<file path="src/rtl/instr_loader.sv">
// Serial program loader: length byte, 4*N big-endian data bytes, XOR checksum byte -> instruction-memory writes.
// Releases cpu_reset only once the whole program has arrived with a matching checksum.
module instr_loader #(
    parameter int DEPTH = 32
) (
    input  logic        clk,
    input  logic        reset,
    input  logic        start,
    input  logic        byte_valid,
    input  logic [7:0]  byte_data,
    output logic        byte_ready,
    output logic        wr_en,
    output logic [31:0] wr_addr,
    output logic [31:0] wr_data,
    output logic        cpu_reset,
    output logic        done,
    output logic        error
);

    typedef enum logic [2:0] {IDLE, LEN, DATA, WRITE, CSUM, DONE, ERR} state_t;

    state_t      state, state_nxt;
    logic [7:0]  n_words;
    logic [7:0]  word_idx;
    logic [7:0]  csum;
    logic [1:0]  byte_cnt;
    logic [23:0] word_acc;
    logic        accept;
    logic        len_bad;

    assign accept  = byte_valid && byte_ready;
    assign len_bad = (byte_data == 8'd0) || (32'(byte_data) > DEPTH);

    always_comb begin
        state_nxt  = state;
        byte_ready = 1'b0;
        wr_en      = 1'b0;
        cpu_reset  = 1'b1;
        done       = 1'b0;
        error      = 1'b0;
        case (state)
            IDLE: begin
                if (start) state_nxt = LEN;
            end
            LEN: begin
                byte_ready = 1'b1;
                if (accept) state_nxt = len_bad ? ERR : DATA;
            end
            DATA: begin
                byte_ready = 1'b1;
                if (accept && byte_cnt == 2'd3) state_nxt = WRITE;
            end
            WRITE: begin
                wr_en     = 1'b1;
                state_nxt = (word_idx + 8'd1 == n_words) ? CSUM : DATA;
            end
            CSUM: begin
                byte_ready = 1'b1;
                if (accept) state_nxt = (byte_data == csum) ? DONE : ERR;
            end
            DONE: begin
                cpu_reset = 1'b0;
                done      = 1'b1;
                if (start) state_nxt = LEN;
            end
            ERR: begin
                error = 1'b1;
                if (start) state_nxt = LEN;
            end
            default: state_nxt = IDLE;
        endcase
    end

    always_ff @(posedge clk or negedge reset) begin
        if (!reset) begin
            state    <= IDLE;
            n_words  <= 8'd0;
            word_idx <= 8'd0;
            csum     <= 8'd0;
            byte_cnt <= 2'd0;
            word_acc <= 24'd0;
            wr_addr  <= 32'd0;
            wr_data  <= 32'd0;
        end else begin
            state <= state_nxt;
            case (state)
                IDLE, DONE, ERR: begin
                    if (start) begin
                        n_words  <= 8'd0;
                        word_idx <= 8'd0;
                        csum     <= 8'd0;
                        byte_cnt <= 2'd0;
                    end
                end
                LEN: begin
                    if (accept && !len_bad) n_words <= byte_data;
                end
                DATA: begin
                    if (accept) begin
                        byte_cnt <= byte_cnt + 2'd1;
                        csum     <= csum ^ byte_data;
                        word_acc <= {word_acc[15:0], byte_data};
                        // Write port registers load only on the completing byte so they hold between strobes.
                        if (byte_cnt == 2'd3) begin
                            wr_data <= {word_acc, byte_data};
                            wr_addr <= {22'd0, word_idx, 2'b00};
                        end
                    end
                end
                WRITE: word_idx <= word_idx + 8'd1;
                default: ;
            endcase
        end
    end

endmodule
</file>
<file path="config.mk">
export PLATFORM = ihp-sg13g2
export DESIGN_NAME = instr_loader
export DESIGN_NICKNAME = d
export VERILOG_FILES = /design/src/rtl/instr_loader.sv
export SDC_FILE = /design/constraint.sdc
export NUM_CORES = 1
export LEC_CHECK = 0
export ABC_AREA = 0
export BUFFER_PORTS_ARGS = -buffer_cell sg13g2_buf_2
export CAP_MARGIN = 20
export CORE_ASPECT_RATIO = 0.7
export CORE_MARGIN = 24
export CORE_UTILIZATION = 60
export CTS_BUF_LIST = sg13g2_buf_8
export CTS_CLUSTER_DIAMETER = 150
export DETAILED_ROUTE_END_ITERATION = 8
export PLACE_DENSITY = 0.95
export SLEW_MARGIN = 20
export SYNTH_ARGS = -nofsm -noshare
export SYNTH_HDL_FRONTEND = slang
export SYNTH_SLANG_ARGS = --single-unit
</file>
<file path="constraint.sdc">
create_clock -name clk -period 3.92 [get_ports clk]
set_clock_uncertainty 0.05 [all_clocks]
set_input_delay 0 -clock clk [delete_from_list [all_inputs] [get_ports clk]]
set_output_delay 0 -clock clk [all_outputs]
set_load 0.05 [all_outputs]
</file>
# --- Yosys cells after proc, flatten, opt, wreduce, memory -nomap -nowiden ---
# Cells that the tools add are included.
classes:
  n_addsub: 2
  magnitude_cmp: 1
  eq_ne: 15
  mux: 22
  n_bitwise: 1
  reduce_logical: 18
op_table:
  columns: ["operator", "n"]
  rows:
  - ["8-bit case mux with 2 select lines", 3]
  - ["8-bit two-way mux", 3]
  - ["3-bit two-way mux", 6]
  - ["8-bit == test", 2]
  - ["3-bit case mux with 5 select lines", 1]
  - ["2-bit inequality test, second input constant", 5]
  - ["3-bit == test, second input constant", 3]
  - ["3-bit AND reduction", 3]
  - ["8-bit by 1-bit adder with 8-bit output, second input constant", 1]
  - ["8-bit by 6-bit > comparator with 1-bit output, second input constant", 1]
  - ["8-bit zero test", 1]
  - ["8-bit bitwise XOR", 1]
  - ["3-bit by 2-bit == test with 1-bit output, second input constant", 2]
  - ["2-bit two-way mux", 3]
  - ["2-bit nonzero test", 3]
  - ["3-bit OR reduction", 2]
  - ["1-bit two-way mux", 5]
  - ["2-bit case mux with 2 select lines", 1]
  - ["2-bit AND reduction", 2]
  - ["4-bit AND reduction", 1]
  - ["3-bit by 1-bit == test with 1-bit output, second input constant", 1]
  - ["1-bit logical AND", 3]
  - ["3-bit zero test", 1]
  - ["2-bit by 1-bit adder with 2-bit output, second input constant", 1]
  - ["4 further kinds", 4]
word_totals:
  register_bits: 93
  in_bits: 12
  output_inout_bits: 69
  wordCells: 67

# --- Depth between registers and ports, before layout ---
# Gate-level depths: netlist of run 1.
logic_depth:
  depth_word: 7
  depth_mapped: 7
  mapped_depth_nobuf: 6

# --- Least setup slack after synthesis of run 1 ---
# Ideal clock, no wire load.
synth_path:
  path_kind: "reg-to-reg"
  from: "register word_idx[2]"
  to: "register state[2]"
  setup_ps: 119
  arrival_ps: 1155
  required_time_ps: 3751
  slack_ps: 2597
  stages_incl_launch_ff: 7
  path_buffers: 0
  period_less_slack_ps: 1323
  path_cell_list: "dfrbpq_1 > and4_2 > nand3_1 > xor2_1 > nand3b_1 > a221oi_1 > a21o_1"
synth_via:
  elab_chain_len: 4
synth_rtl:
  columns: ["item", "line", "text"]
  rows:
  - ["start, declared", "24", "logic [7:0] word_idx;"]
  - ["start signal, assigned", "110", "WRITE: word_idx <= word_idx + 8'd1;"]
  - ["8-bit by 1-bit adder with 8-bit output", "55", "state_nxt = (word_idx + 8'd1 == n_words) ? CSUM : DATA;"]
  - ["8-bit == test", "55", null]
  - ["3-bit two-way mux", "55", null]
  - ["3-bit case mux with 5 select lines", "41", "case (state)"]
  - ["end signal, assigned", "85", "state <= state_nxt;"]
  - ["end, declared", "22", "state_t state, state_nxt;"]
# Every way passes these cells.
# A chain may end at the register's enable or synchronous reset.

# --- Worst setup path in the final report of run 1 ---
# Same ends and word-level chain as after synthesis.

==> results.md, run 1 <==
- Vias: 3061
- Max-fanout violation count: 1
- Worst Path Arrival: 1650 ps
- Gr usage total: 7.52%
- WS Path Type: register to register
- Mapped Cells: 391
- Fin area: 0.00889 mm2
- First-pass GRT wire length: 21800 um
- Setup_tns: 0 ps
- Yosys cell types: 30
- Die W: 183 um
- Placed Area: 0.00832 mm2
- Share of cells above drive strength 1: 15.6%
- Reg2reg setup slack: 2330 ps
- Initial DRT Pass Iterations: 4
- Hold Path Class: input port to register
- WHS: 64.9 ps
- Final net count: 504
- Routability cong.: 0.516
- Starting Density: 62.7%
- Failing checks: fanout limit
- Worst path required time: 3980 ps
- IO Pins: 81
- Syn. warnings: 1
- Routed WL: 14300 um
- Worst Setup End Kind: register
- Synthesized area per cell: 19.7 um2
- Initial antenna violation count: 0
- Total core area: 0.0123 mm2
- Vias in the first global route: 3156
- Initial DRC count: 227
- Worst Tran Pin Value: 387 ps
- Number of I/O port buffers: 56
- Post-cts resize count: 0
- Largest net degree at the start of global routing: 17
- Outcome: complete, but fails checks
- Worst setup SP type: register
- Rel. slew slack: 84.6%
- Mapped cell area: 0.00770 mm2
- Clock tree buffer depth: 2
- Part of the cycle the worst path needs: 40.6%
- Die Y: 143 um
- Number of diodes: 0
- Critical Path Fanout Max: 7
- Rows: 24
- Die area: 0.0262 mm2
- Tapcell Cnt: 0
- DRC Markers: 0
- Fin. Hold Viols: 0
- Register bit count reported by yosys: 93
- DP HPWL: 10900 um
- Sequential fraction of the synthesis area: 59.2%
- Maximum clock frequency: 0.629 GHz
- Max cap viols: 0
- Max VDD drop: 0.00301 V
- DRT antenna net count: 0
- RSZ-0062 raised after global routing: no
- Final Max Slew Viols: 0
- Via density: 6.21
- Root buffer cell: buf_8
- Power per Cell Area: 380 mW/mm2
- CTS tree: done
- Setup-failing EPs final: 0
- Total leakage power: 279 nW
- Area growth from synthesis to layout: 15.4%
- Total power: 0.00338 W
- GRT overflow: 0
- Final min period: 1590 ps
- CTS Buf Count: 17
- Clock transition at path regs: 30 ps
- Layout Utilization: 72.4%
- Wirelength per Cell: 29.1 um
- Clock latency on the worst-skew pair: 230 ps
- Num Clock Sinks: 93
- H-tree depth: 4
[layer usage]
metal | GRT usage, % | wire [um]
Metal3 | 12.1 | 6480
Metal2 | 18.8 | 7290
Metal5 | 0 | 9
Metal4 | 0.124 | 549
[worst max-delay path, cell delays in order (launching register included)]
cell	delay, ps
dfrbpq_1	250
and4_2	250
nand3_1	280
xor2_1	140
nand3b_1	100
a221oi_1	250
a21o_1	160
[final timing paths]
kind | start | end | cells after the start
worst max-delay path | word_idx[2]$_DFFE_PN0P_ | state[2]$_DFFE_PN0P_ | 6
worst min-delay path | byte_valid | state[0]$_DFFE_PN0P_ | 3
worst max register to register | word_idx[2]$_DFFE_PN0P_ | state[2]$_DFFE_PN0P_ | 6
worst min register to register | n_words[7]$_DFFE_PN0P_ | n_words[7]$_DFFE_PN0P_ | 1
max in group asynchronous | reset | word_acc[20]$_DFFE_PN0P_ | 6
min in group asynchronous | reset | byte_cnt[1]$_DFFE_PN0P_ | 2
[sequential cells by signal, summed over array words and instances, names as in the netlist]
| signal | count |
|---|---|
| n_words | 8 |
| csum | 8 |
| word_idx | 8 |
| state | 3 |
| word_acc | 24 |
| wr_data | 32 |
| byte_cnt | 2 |
| wr_addr | 8 |
[where the power goes]
group	internal, W	switching [W]
Sequential	0.00176	0.000153
Combinational	0.000339	0.000577
Clock	0.000318	0.000231
Total	0.00242	0.000962
[cell families after synthesis]
family	share of synthesized area, %
buf+inv	4.92
mux	12.7
xor+xnor	3.02
flops	59.2
compound gates	9.07
other cells	0.0943
simple gates	11.0
[what timing repair did]
| item | in CTS | in global routing |
|---|---|---|
| endpoints found under the hold margin | 34 | 0 |
| setup buffers | 0 | 0 |
| hold buffers | 9 | 0 |
[cell usage in the layout (no fill, tap or decap), types with 4 or more instances in the layout]
cell type,n
nor3_1,5
inv_1,20
xor2_1,13
tielo,24
buf_8,17
mux2_1,53
dfrbpq_1,93
dlygate4sd3_1,9
buf_2,56
and3_1,4
o21ai_1,53
and2_1,10
nor2b_1,4
nand3_1,4
nand2_1,28
nor2_1,23
nand2b_1,8
buf_1,32
a21oi_1,13
[cell usage after synthesis]
| cell type | n | share of area, % |
|---|---|---|
| xnor2_1 | 3 | 0.57 |
| and2_1 | 10 | 1.2 |
| or2_1 | 1 | 0.12 |
| a221oi_1 | 2 | 0.38 |
| nor4_1 | 3 | 0.42 |
| nand4_1 | 3 | 0.42 |
| nand2b_1 | 8 | 0.94 |
| a21oi_1 | 13 | 1.5 |
| or3_1 | 1 | 0.16 |
| a22oi_1 | 3 | 0.42 |
| inv_1 | 17 | 1.2 |
| tielo | 1 | 0.094 |
| mux2_1 | 53 | 12 |
| o21ai_1 | 53 | 6.2 |
| nor2_1 | 23 | 2.2 |
| xor2_1 | 13 | 2.5 |
| buf_2 | 6 | 0.71 |
| nand2_1 | 28 | 2.6 |
| mux2_2 | 1 | 0.26 |
| nor3_1 | 5 | 0.59 |
| and4_2 | 1 | 0.21 |
| dfrbpq_1 | 93 | 59 |
| buf_1 | 32 | 3.0 |
| nand2_2 | 1 | 0.14 |
| nand3b_1 | 1 | 0.16 |
| nand3_1 | 4 | 0.47 |
| and3_1 | 4 | 0.66 |
| nor3_2 | 1 | 0.21 |
| a21o_1 | 3 | 0.49 |
| nor2b_1 | 4 | 0.47 |
[stage by stage]
| stage | setup slack, ps | instances |
|---|---|---|
| floorplan | 2600 | 414 |
| global placement | 2470 | 464 |
| detailed placement | 2380 | 464 |
| CTS | 2330 | 493 |
| global route | 2180 | 493 |
| finish | 2330 | 493 |
[area by class of cell]
cell class	instances	area, um2
Multi-Input combinational cell	242	2760
Tie cell	24	174
Timing Repair Buffer	97	887
Clock inverter	3	16.3
Sequential cell	93	4560
Clock buffer	17	401
Fill cell	501	3390
Inverter	17	92.5
Note: power is estimated with default switching activity, not from simulation.
==> run 2, diff against run 1 <==
--- a/config.mk
+++ b/config.mk
@@ -10,11 +10,11 @@
 export CAP_MARGIN = 20
 export CORE_ASPECT_RATIO = 0.7
 export CORE_MARGIN = 24
-export CORE_UTILIZATION = 60
+export CORE_UTILIZATION = 51
 export CTS_BUF_LIST = sg13g2_buf_8
 export CTS_CLUSTER_DIAMETER = 150
 export DETAILED_ROUTE_END_ITERATION = 8
-export PLACE_DENSITY = 0.95
+export PLACE_DENSITY = 0.87
 export SLEW_MARGIN = 20
 export SYNTH_ARGS = -nofsm -noshare
 export SYNTH_HDL_FRONTEND = slang
==> constraint.sdc (replaced) <==
create_clock -name clk -period 1.3 [get_ports clk]
set_clock_uncertainty 0.05 [all_clocks]
set_input_delay 0 -clock clk [delete_from_list [all_inputs] [get_ports clk]]
set_output_delay 0 -clock clk [all_outputs]
set_load 0.05 [all_outputs]
==> run 2 against run 1 <==
The run ends with fanout limit, setup timing unresolved; die area increased by 12%; critical path depth increased by 2; routed wire length increased by 5.7%; clock power increased to 3.0 times the previous value; sequential share of layout area decreased by 1.9 points; sequential cell count unchanged; largest power group unchanged.
==> results.md, run 2 (synthesized netlist as in run 1, its figures left out) <==
- Die area: 0.0294 mm2 (+12%)
- Combinational share of power: 28.9% (+1.8 points)
- Slowest CP cell: dfrbpq_1
- Wire length on Metal2: 7660 um (+5.0%)
- Path depth of the worst reg2reg path: 8 (+2)
- Clock tree buffer depth: 2 (unchanged)
- Rows: 26 (+8.3%)
- Final Max Slew Viols: 0 (unchanged)
- Fin. Hold Viols: 0 (unchanged)
- Num Clock Sinks: 93 (unchanged)
- Gr usage total: 6.93% (-0.59 points)
- Hold Path Depth: 4 (+1)
- Clock transition at path regs: 30 ps (about the same)
- Critical Path Fanout Max: 6 (-1)
- Wire length on Metal4: 442 um (-19%)
- Initial DRC count: 248 (+9.3%)
- Max-fanout violation count: 1 (unchanged)
- Starting Density: 53.5% (-9.2 points)
- RSZ-0062 raised after global routing: yes
- Largest register FFs: 32 (unchanged)
- DP HPWL: 11400 um (+4.4%)
- Largest net degree at the start of global routing: 17 (unchanged)
- Via density: 6.23 (+0.32%)
- First-pass GRT wire length: 23100 um (+5.9%)
- Top sig layer: Metal5
- Die W: 195 um (+6.2%)
- Ordered list of cells on the worst path: buf_2, xor2_1, buf_1, buf_1, o21ai_1, o21ai_1, a221oi_1, a21o_1
- Worst Slack Setup Final: -25.1 ps (-2350 ps)
- Largest registers: wr_data x32, word_acc x24
- Metal3 Wirelength: 7020 um (+8.4%)
- Post-Layout Cell Count: 524 (+6.3%)
- Inst Count DP: 488 (+5.2%)
- GRT overflow: 0 (unchanged)
- Clock latency on the worst-skew pair: 230 ps (about the same)
- CTS tree: done
- CTS Buf Count: 17 (unchanged)
- Layout Utilization: 64.1% (-8.2 points)
- Routability cong.: 0.504 (-2.2%)
- Placed Area: 0.00860 mm2 (+3.4%)
- Number of I/O port buffers: 56 (unchanged)
- Clock Power Share: 15.8% (-0.5 points)
- Setup-failing EPs final: 1 (+1)
- Die Y: 151 um (+5.6%)
- Initial antenna violation count: 0 (unchanged)
- Root buffer cell: buf_8
- Setup_tns: -25.1 ps (-25.1 ps)
- Worst Setup End Kind: register
- Max VDD drop: 0.0106 V (+250%)
- Number of diodes: 0 (unchanged)
- Critical Path Max Stage Delay: 170 ps (-110 ps)
- Maximum clock frequency: 0.755 GHz (+20%)
- Total leakage power: 395 nW (+42%)
- Int Power: 0.00742 W (+210%)
- Crit path buffers/inverters: 3 (+3)
- DRC Markers: 0 (unchanged)
- Crit path max-delay family: compound AO/OA/AOI/OAI gates
- Sequential share of power: 55.2% (-1.4 points)
- Outcome: complete, but fails checks
- Share of cells above drive strength 1: 19.3% (+3.7 points)
- Commonest non-fill, non-tap cell in the layout: dfrbpq_1
- WS Path Type: register to register
- Switching share of total power: 28.5% (about the same)
- Worst path required time: 1360 ps (-2620 ps)
- Routed WL: 15100 um (+5.7%)
- H-tree depth: 4 (unchanged)
- Part of the cycle the worst path needs: 102% (+61 points)
- Hold Path Class: input port to register
- Largest Register: wr_data
- Wirelength per Cell: 28.9 um (-0.56%)
- Max cap viols: 0 (unchanged)
- Most frequent cells in the layout: 91 x dfrbpq_1, 66 x buf_2, 53 x mux2_1, 53 x o21ai_1, 46 x buf_1
- DRT antenna net count: 0 (unchanged)
- Vias: 3264 (+6.6%)
- Power per Cell Area: 1120 mW/mm2 (+200%)
- Worst Tran Pin Value: 230 ps (-157 ps)
- Total core area: 0.0144 mm2 (+17%)
- Vias in the first global route: 3398 (+7.7%)
- Net Sw Power: 0.00295 W (+210%)
- Worst setup SP type: register
- Area growth from synthesis to layout: 19.9%
- Instance count on the critical path: 8 (+2)
- IO Pins: 81 (unchanged)
- Initial DRT Pass Iterations: 4 (unchanged)
- Failing checks: fanout limit, setup timing
- Tapcell Cnt: 0 (unchanged)
- Final net count: 535 (+6.2%)
- Rel. slew slack: 90.8% (+6.3 points)
- Worst Path Arrival: 1390 ps (-260 ps)
- Place WS: -56.0 ps (-2430 ps)
- Final min period: 1330 ps (-266 ps)
- Fin area: 0.00923 mm2 (+3.9%)
==> run 2: worst reg2reg max path, stage delays in order (launching register included) <==
cell      delay [ps]
dfrbpq_1         170
buf_2            120
xor2_1           130
buf_1            110
buf_1             70
o21ai_1          140
o21ai_1          100
a221oi_1         160
a21o_1           150
==> run 2: power by group through the flow <==
stage          sequential [W]  combinational [W]  clock, W
2_1_floorplan         0.00655            0.00115         0
3_3_place_gp          0.00571            0.00287         0
3_5_place_dp          0.00576            0.00294         0
4_1_cts               0.00573            0.00300   0.00167
5_1_grt               0.00584            0.00322   0.00178
6_report              0.00573            0.00300   0.00165
==> run 2: final timing paths <==
kind                                         start                 endpoint  slack [ps]
max                        word_idx[2]$_DFFE_PN0P_     state[2]$_DFFE_PN0P_         -30
min                                   byte_data[3]      csum[3]$_DFFE_PN0P_          40
max reg2reg                word_idx[2]$_DFFE_PN0P_     state[2]$_DFFE_PN0P_         -30
min reg2reg                 n_words[7]$_DFFE_PN0P_   n_words[7]$_DFFE_PN0P_         240
max in group asynchronous                    reset  wr_data[27]$_DFFE_PN0P_         380
min in group asynchronous                    reset   wr_data[3]$_DFFE_PN0P_         350
==> run 2: per-stage QoR <==
stage	total power, W	hold WS, ps
after floorplan	0.00769	47.0
after global placement	0.00858	180
after detailed placement	0.00871	183
after CTS	0.0104	24.8
after global routing	0.0108	25.7
final	0.0104	43.4
==> run 2: what timing repair did <==
action / 4_1_cts / 5_1_grt
hold buffers: 6 / 0
setup endpoints to repair: 9 / 44
pin swaps: 5 / 7
setup buffers: 4 / 6
hold endpoints to repair: 20 / 0
gates resized for setup: 3 / 10
==> run 2: layout make-up <==
cell class                 instances  area, um2
fill                             655       5160
sequential                        93       4560
multi-input combinational        242       2770
timing repair buffer             128       1220
clock buffer                      17        401
tie                               24        174
inverter                          17       92.5
clock inverter                     3       16.3
==> run 2: routing by layer <==
layer	GRT usage, %	vias up
Metal1	-	1632
Metal5	0	-
Metal4	0.296	6
Metal3	11.6	102
Metal2	16.5	1524
==> run 3, diff against run 2 <==
--- a/config.mk
+++ b/config.mk
@@ -15,6 +15,8 @@
 export CTS_CLUSTER_DIAMETER = 150
 export DETAILED_ROUTE_END_ITERATION = 8
 export PLACE_DENSITY = 0.87
+export RECOVER_POWER = 25
+export SETUP_SLACK_MARGIN = 0.2
 export SLEW_MARGIN = 20
 export SYNTH_ARGS = -nofsm -noshare
 export SYNTH_HDL_FRONTEND = slang
==> run 3 against run 2 <==
The flow still finishes with violations (fanout limit, setup timing); utilization increased by 3.8 points; critical path depth unchanged; global-route usage fell by 0.073 points; sequential cell count is the same; maximum frequency shrank 0.76%; first-iteration DRC count up 38%; worst setup slack got worse by 10 ps; final area is 5.9% higher; via count grew 2.7%; cell count up 8.0%; clock-buffer cell count unchanged; register-to-register slack barely moved; critical endpoint is now state[1]$_DFFE_PN0P_; largest cell class unchanged; largest power group unchanged.
==> results.md, run 3 (synthesized netlist as in run 1, its figures left out) <==
- Num Clock Sinks: 93 (unchanged)
- Power per Cell Area: 1090 mW/mm2 (-3.4%)
- DRC Markers: 0 (unchanged)
- Share of cells above drive strength 1: 24.2% (+4.9 points)
- Routability cong.: 0.495 (-1.8%)
- Most frequent cells in the layout: 88 x dfrbpq_1, 66 x buf_2, 65 x buf_1
- Tapcell Cnt: 0 (unchanged)
- Largest Register: wr_data
- Commonest non-fill, non-tap cell in the layout: dfrbpq_1
- Die area: 0.0294 mm2 (unchanged)
- IO Pins: 81 (unchanged)
- Wirelength per Cell: 27.8 um (-3.8%)
- Largest register FFs: 32 (unchanged)
- Hold Path Class: input port to register
- Fin area: 0.00978 mm2 (+5.9%)
- RSZ-0062 raised after global routing: yes
- DRT antenna net count: 0 (unchanged)
- Critical Path Fanout Max: 3 (-3)
- CTS tree: done
- Reg2reg end: state[1]$_DFFE_PN0P_
- Via density: 5.92 (-5.0%)
- Initial antenna violation count: 0 (unchanged)
- DP HPWL: 11000 um (-2.9%)
- Failing checks: fanout limit, setup timing
- Vias: 3351 (+2.7%)
- Hold endpoint: csum[4]$_DFFE_PN0P_
- Worst Tran Pin Value: 218 ps (-12.3 ps)
- Total leakage power: 366 nW (-7.3%)
- Clock tree buffer depth: 2 (unchanged)
- Worst path required time: 1350 ps (about the same)
- First-pass GRT wire length: 22600 um (-2.0%)
- Wire length on Metal4: 878 um (+99%)
- GRT overflow: 0 (unchanged)
- Worst Setup End Kind: register
- Maximum clock frequency: 0.749 GHz (-0.76%)
- Gr usage total: 6.86% (-0.073 points)
- CTS Buf Count: 17 (unchanged)
- Final min period: 1340 ps (+10.2 ps)
- Fin. Hold Viols: 0 (unchanged)
- H-tree depth: 4 (unchanged)
- Die W: 195 um (unchanged)
- Total core area: 0.0144 mm2 (unchanged)
- Rows: 26 (unchanged)
- Hold Path Depth: 4 (unchanged)
- Initial DRT Pass Iterations: 4 (unchanged)
- Die Y: 151 um (unchanged)
- Total power: 0.0106 W (+2.3%)
- Path depth of the worst reg2reg path: 8 (unchanged)
- Setup-failing EPs final: 2 (+1)
- Number of I/O port buffers: 56 (unchanged)
- Rel. slew slack: 91.3% (+0.49 points)
- Root buffer cell: buf_8
- Largest net degree at the start of global routing: 17 (unchanged)
- Clock transition at path regs: 30 ps (about the same)
- Outcome: complete, but fails checks
- Max cap viols: 0 (unchanged)
- Worst setup SP type: register
- Area growth from synthesis to layout: 27.0%
- Metal3 Wirelength: 7080 um (+0.87%)
- Routed WL: 15700 um (+3.9%)
- Final Max Slew Viols: 0 (unchanged)
- R2r startpoint: word_idx[1]$_DFFE_PN0P_
- Reg2reg setup slack: -40 ps (about the same)
- Vias in the first global route: 3270 (-3.8%)
- Worst Slack Setup Final: -35.3 ps (-10.2 ps)
- Placed Area: 0.00858 mm2 (-0.27%)
- Initial DRC count: 341 (+38%)
- Hold path startpoint: byte_data[4]
- Inst Count DP: 489 (+0.20%)
- Part of the cycle the worst path needs: 103% (+0.79 points)
- Worst Path Arrival: 1390 ps (about the same)
- Largest registers: wr_data x32, word_acc x24
- Wire length on Metal2: 7770 um (+1.5%)
- Final net count: 565 (+5.6%)
- Clock latency on the worst-skew pair: 230 ps (about the same)
- Number of diodes: 0 (unchanged)
- Starting Density: 53.5% (unchanged)
- Max VDD drop: 0.00764 V (-28%)
- Post-Layout Cell Count: 566 (+8.0%)
- WS Path Type: register to register
- Place WS: -18.9 ps (+37.2 ps)
- Max-fanout violation count: 1 (unchanged)
## run 3: cell count changes in the layout (fill, tap and decap cells not counted), moves of 3 or more
| cell | delta |
|---|---|
| nor2_1 | -3 |
| buf_8 | +11 |
| nor2_2 | +3 |
| inv_1 | +10 |
| nand2_1 | -6 |
| nand2_2 | +6 |
| dfrbpq_2 | +3 |
| buf_1 | +19 |
| dfrbpq_1 | -3 |
## run 3: metal layers
metal,global-route usage (%),share of wire (%)
Metal4,0.156,5.6
Metal2,16.8,49
Metal5,0,0
Metal3,11.2,45
## run 3: layout make-up
type / instances / area (um2)
clock inverter: 15 / 81.6
multi-input combinational: 242 / 2840
fill: 644 / 4610
clock buffer: 17 / 401
tie: 24 / 174
sequential: 93 / 4570
inverter: 17 / 96.2
timing repair buffer: 158 / 1610
## run 3: worst max-delay path, stage by stage (launching register included)
cell      delay, ps
dfrbpq_1        180
and4_2          190
nand3_1         120
buf_1           110
xor2_1          100
nand3b_1        100
a221oi_1        190
buf_1           120
o21ai_1          60
## run 3: power breakdown
group          switching [W]  internal [W]  total (W)
sequential          0.000408       0.00531    0.00572
clock               0.000745      0.000988    0.00173
combinational        0.00188       0.00129    0.00317
## run 3: timing repair
item / 4_1_cts / 5_1_grt
endpoints found under the setup margin: 90 / 71
setup buffers: 12 / 29
resized for setup: 18 / 46
hold buffers: 4 / 0
hold endpoints to repair: 14 / 0
pin swaps: 13 / 25
## run 3: worst max-delay path by stage
stage,startpoint,endpoint,slack [ps],cells past startpoint
after global placement,word_idx[3]$_DFFE_PN0P_,state[2]$_DFFE_PN0P_,40,7
after floorplan,word_idx[3]$_DFFE_PN0P_,state[2]$_DFFE_PN0P_,20,6
after detailed placement,word_idx[0]$_DFFE_PN0P_,state[2]$_DFFE_PN0P_,-20,6
after CTS,word_idx[1]$_DFFE_PN0P_,state[1]$_DFFE_PN0P_,6,8
after global routing,word_idx[3]$_DFFE_PN0P_,state[1]$_DFFE_PN0P_,-180,8
final,word_idx[1]$_DFFE_PN0P_,state[1]$_DFFE_PN0P_,-40,8
## run 3: per-stage QoR
stage | setup TNS [ps] | utilization [%] | hold WS (ps)
floorplan | 0 | - | 47.0
global placement | 0 | 59.6 | 183
detailed placement | -117 | 59.6 | 188
CTS | 0 | 64.5 | 2.43
global route | -293 | 67.9 | 22.8
finish | -37.1 | 67.9 | 15.7
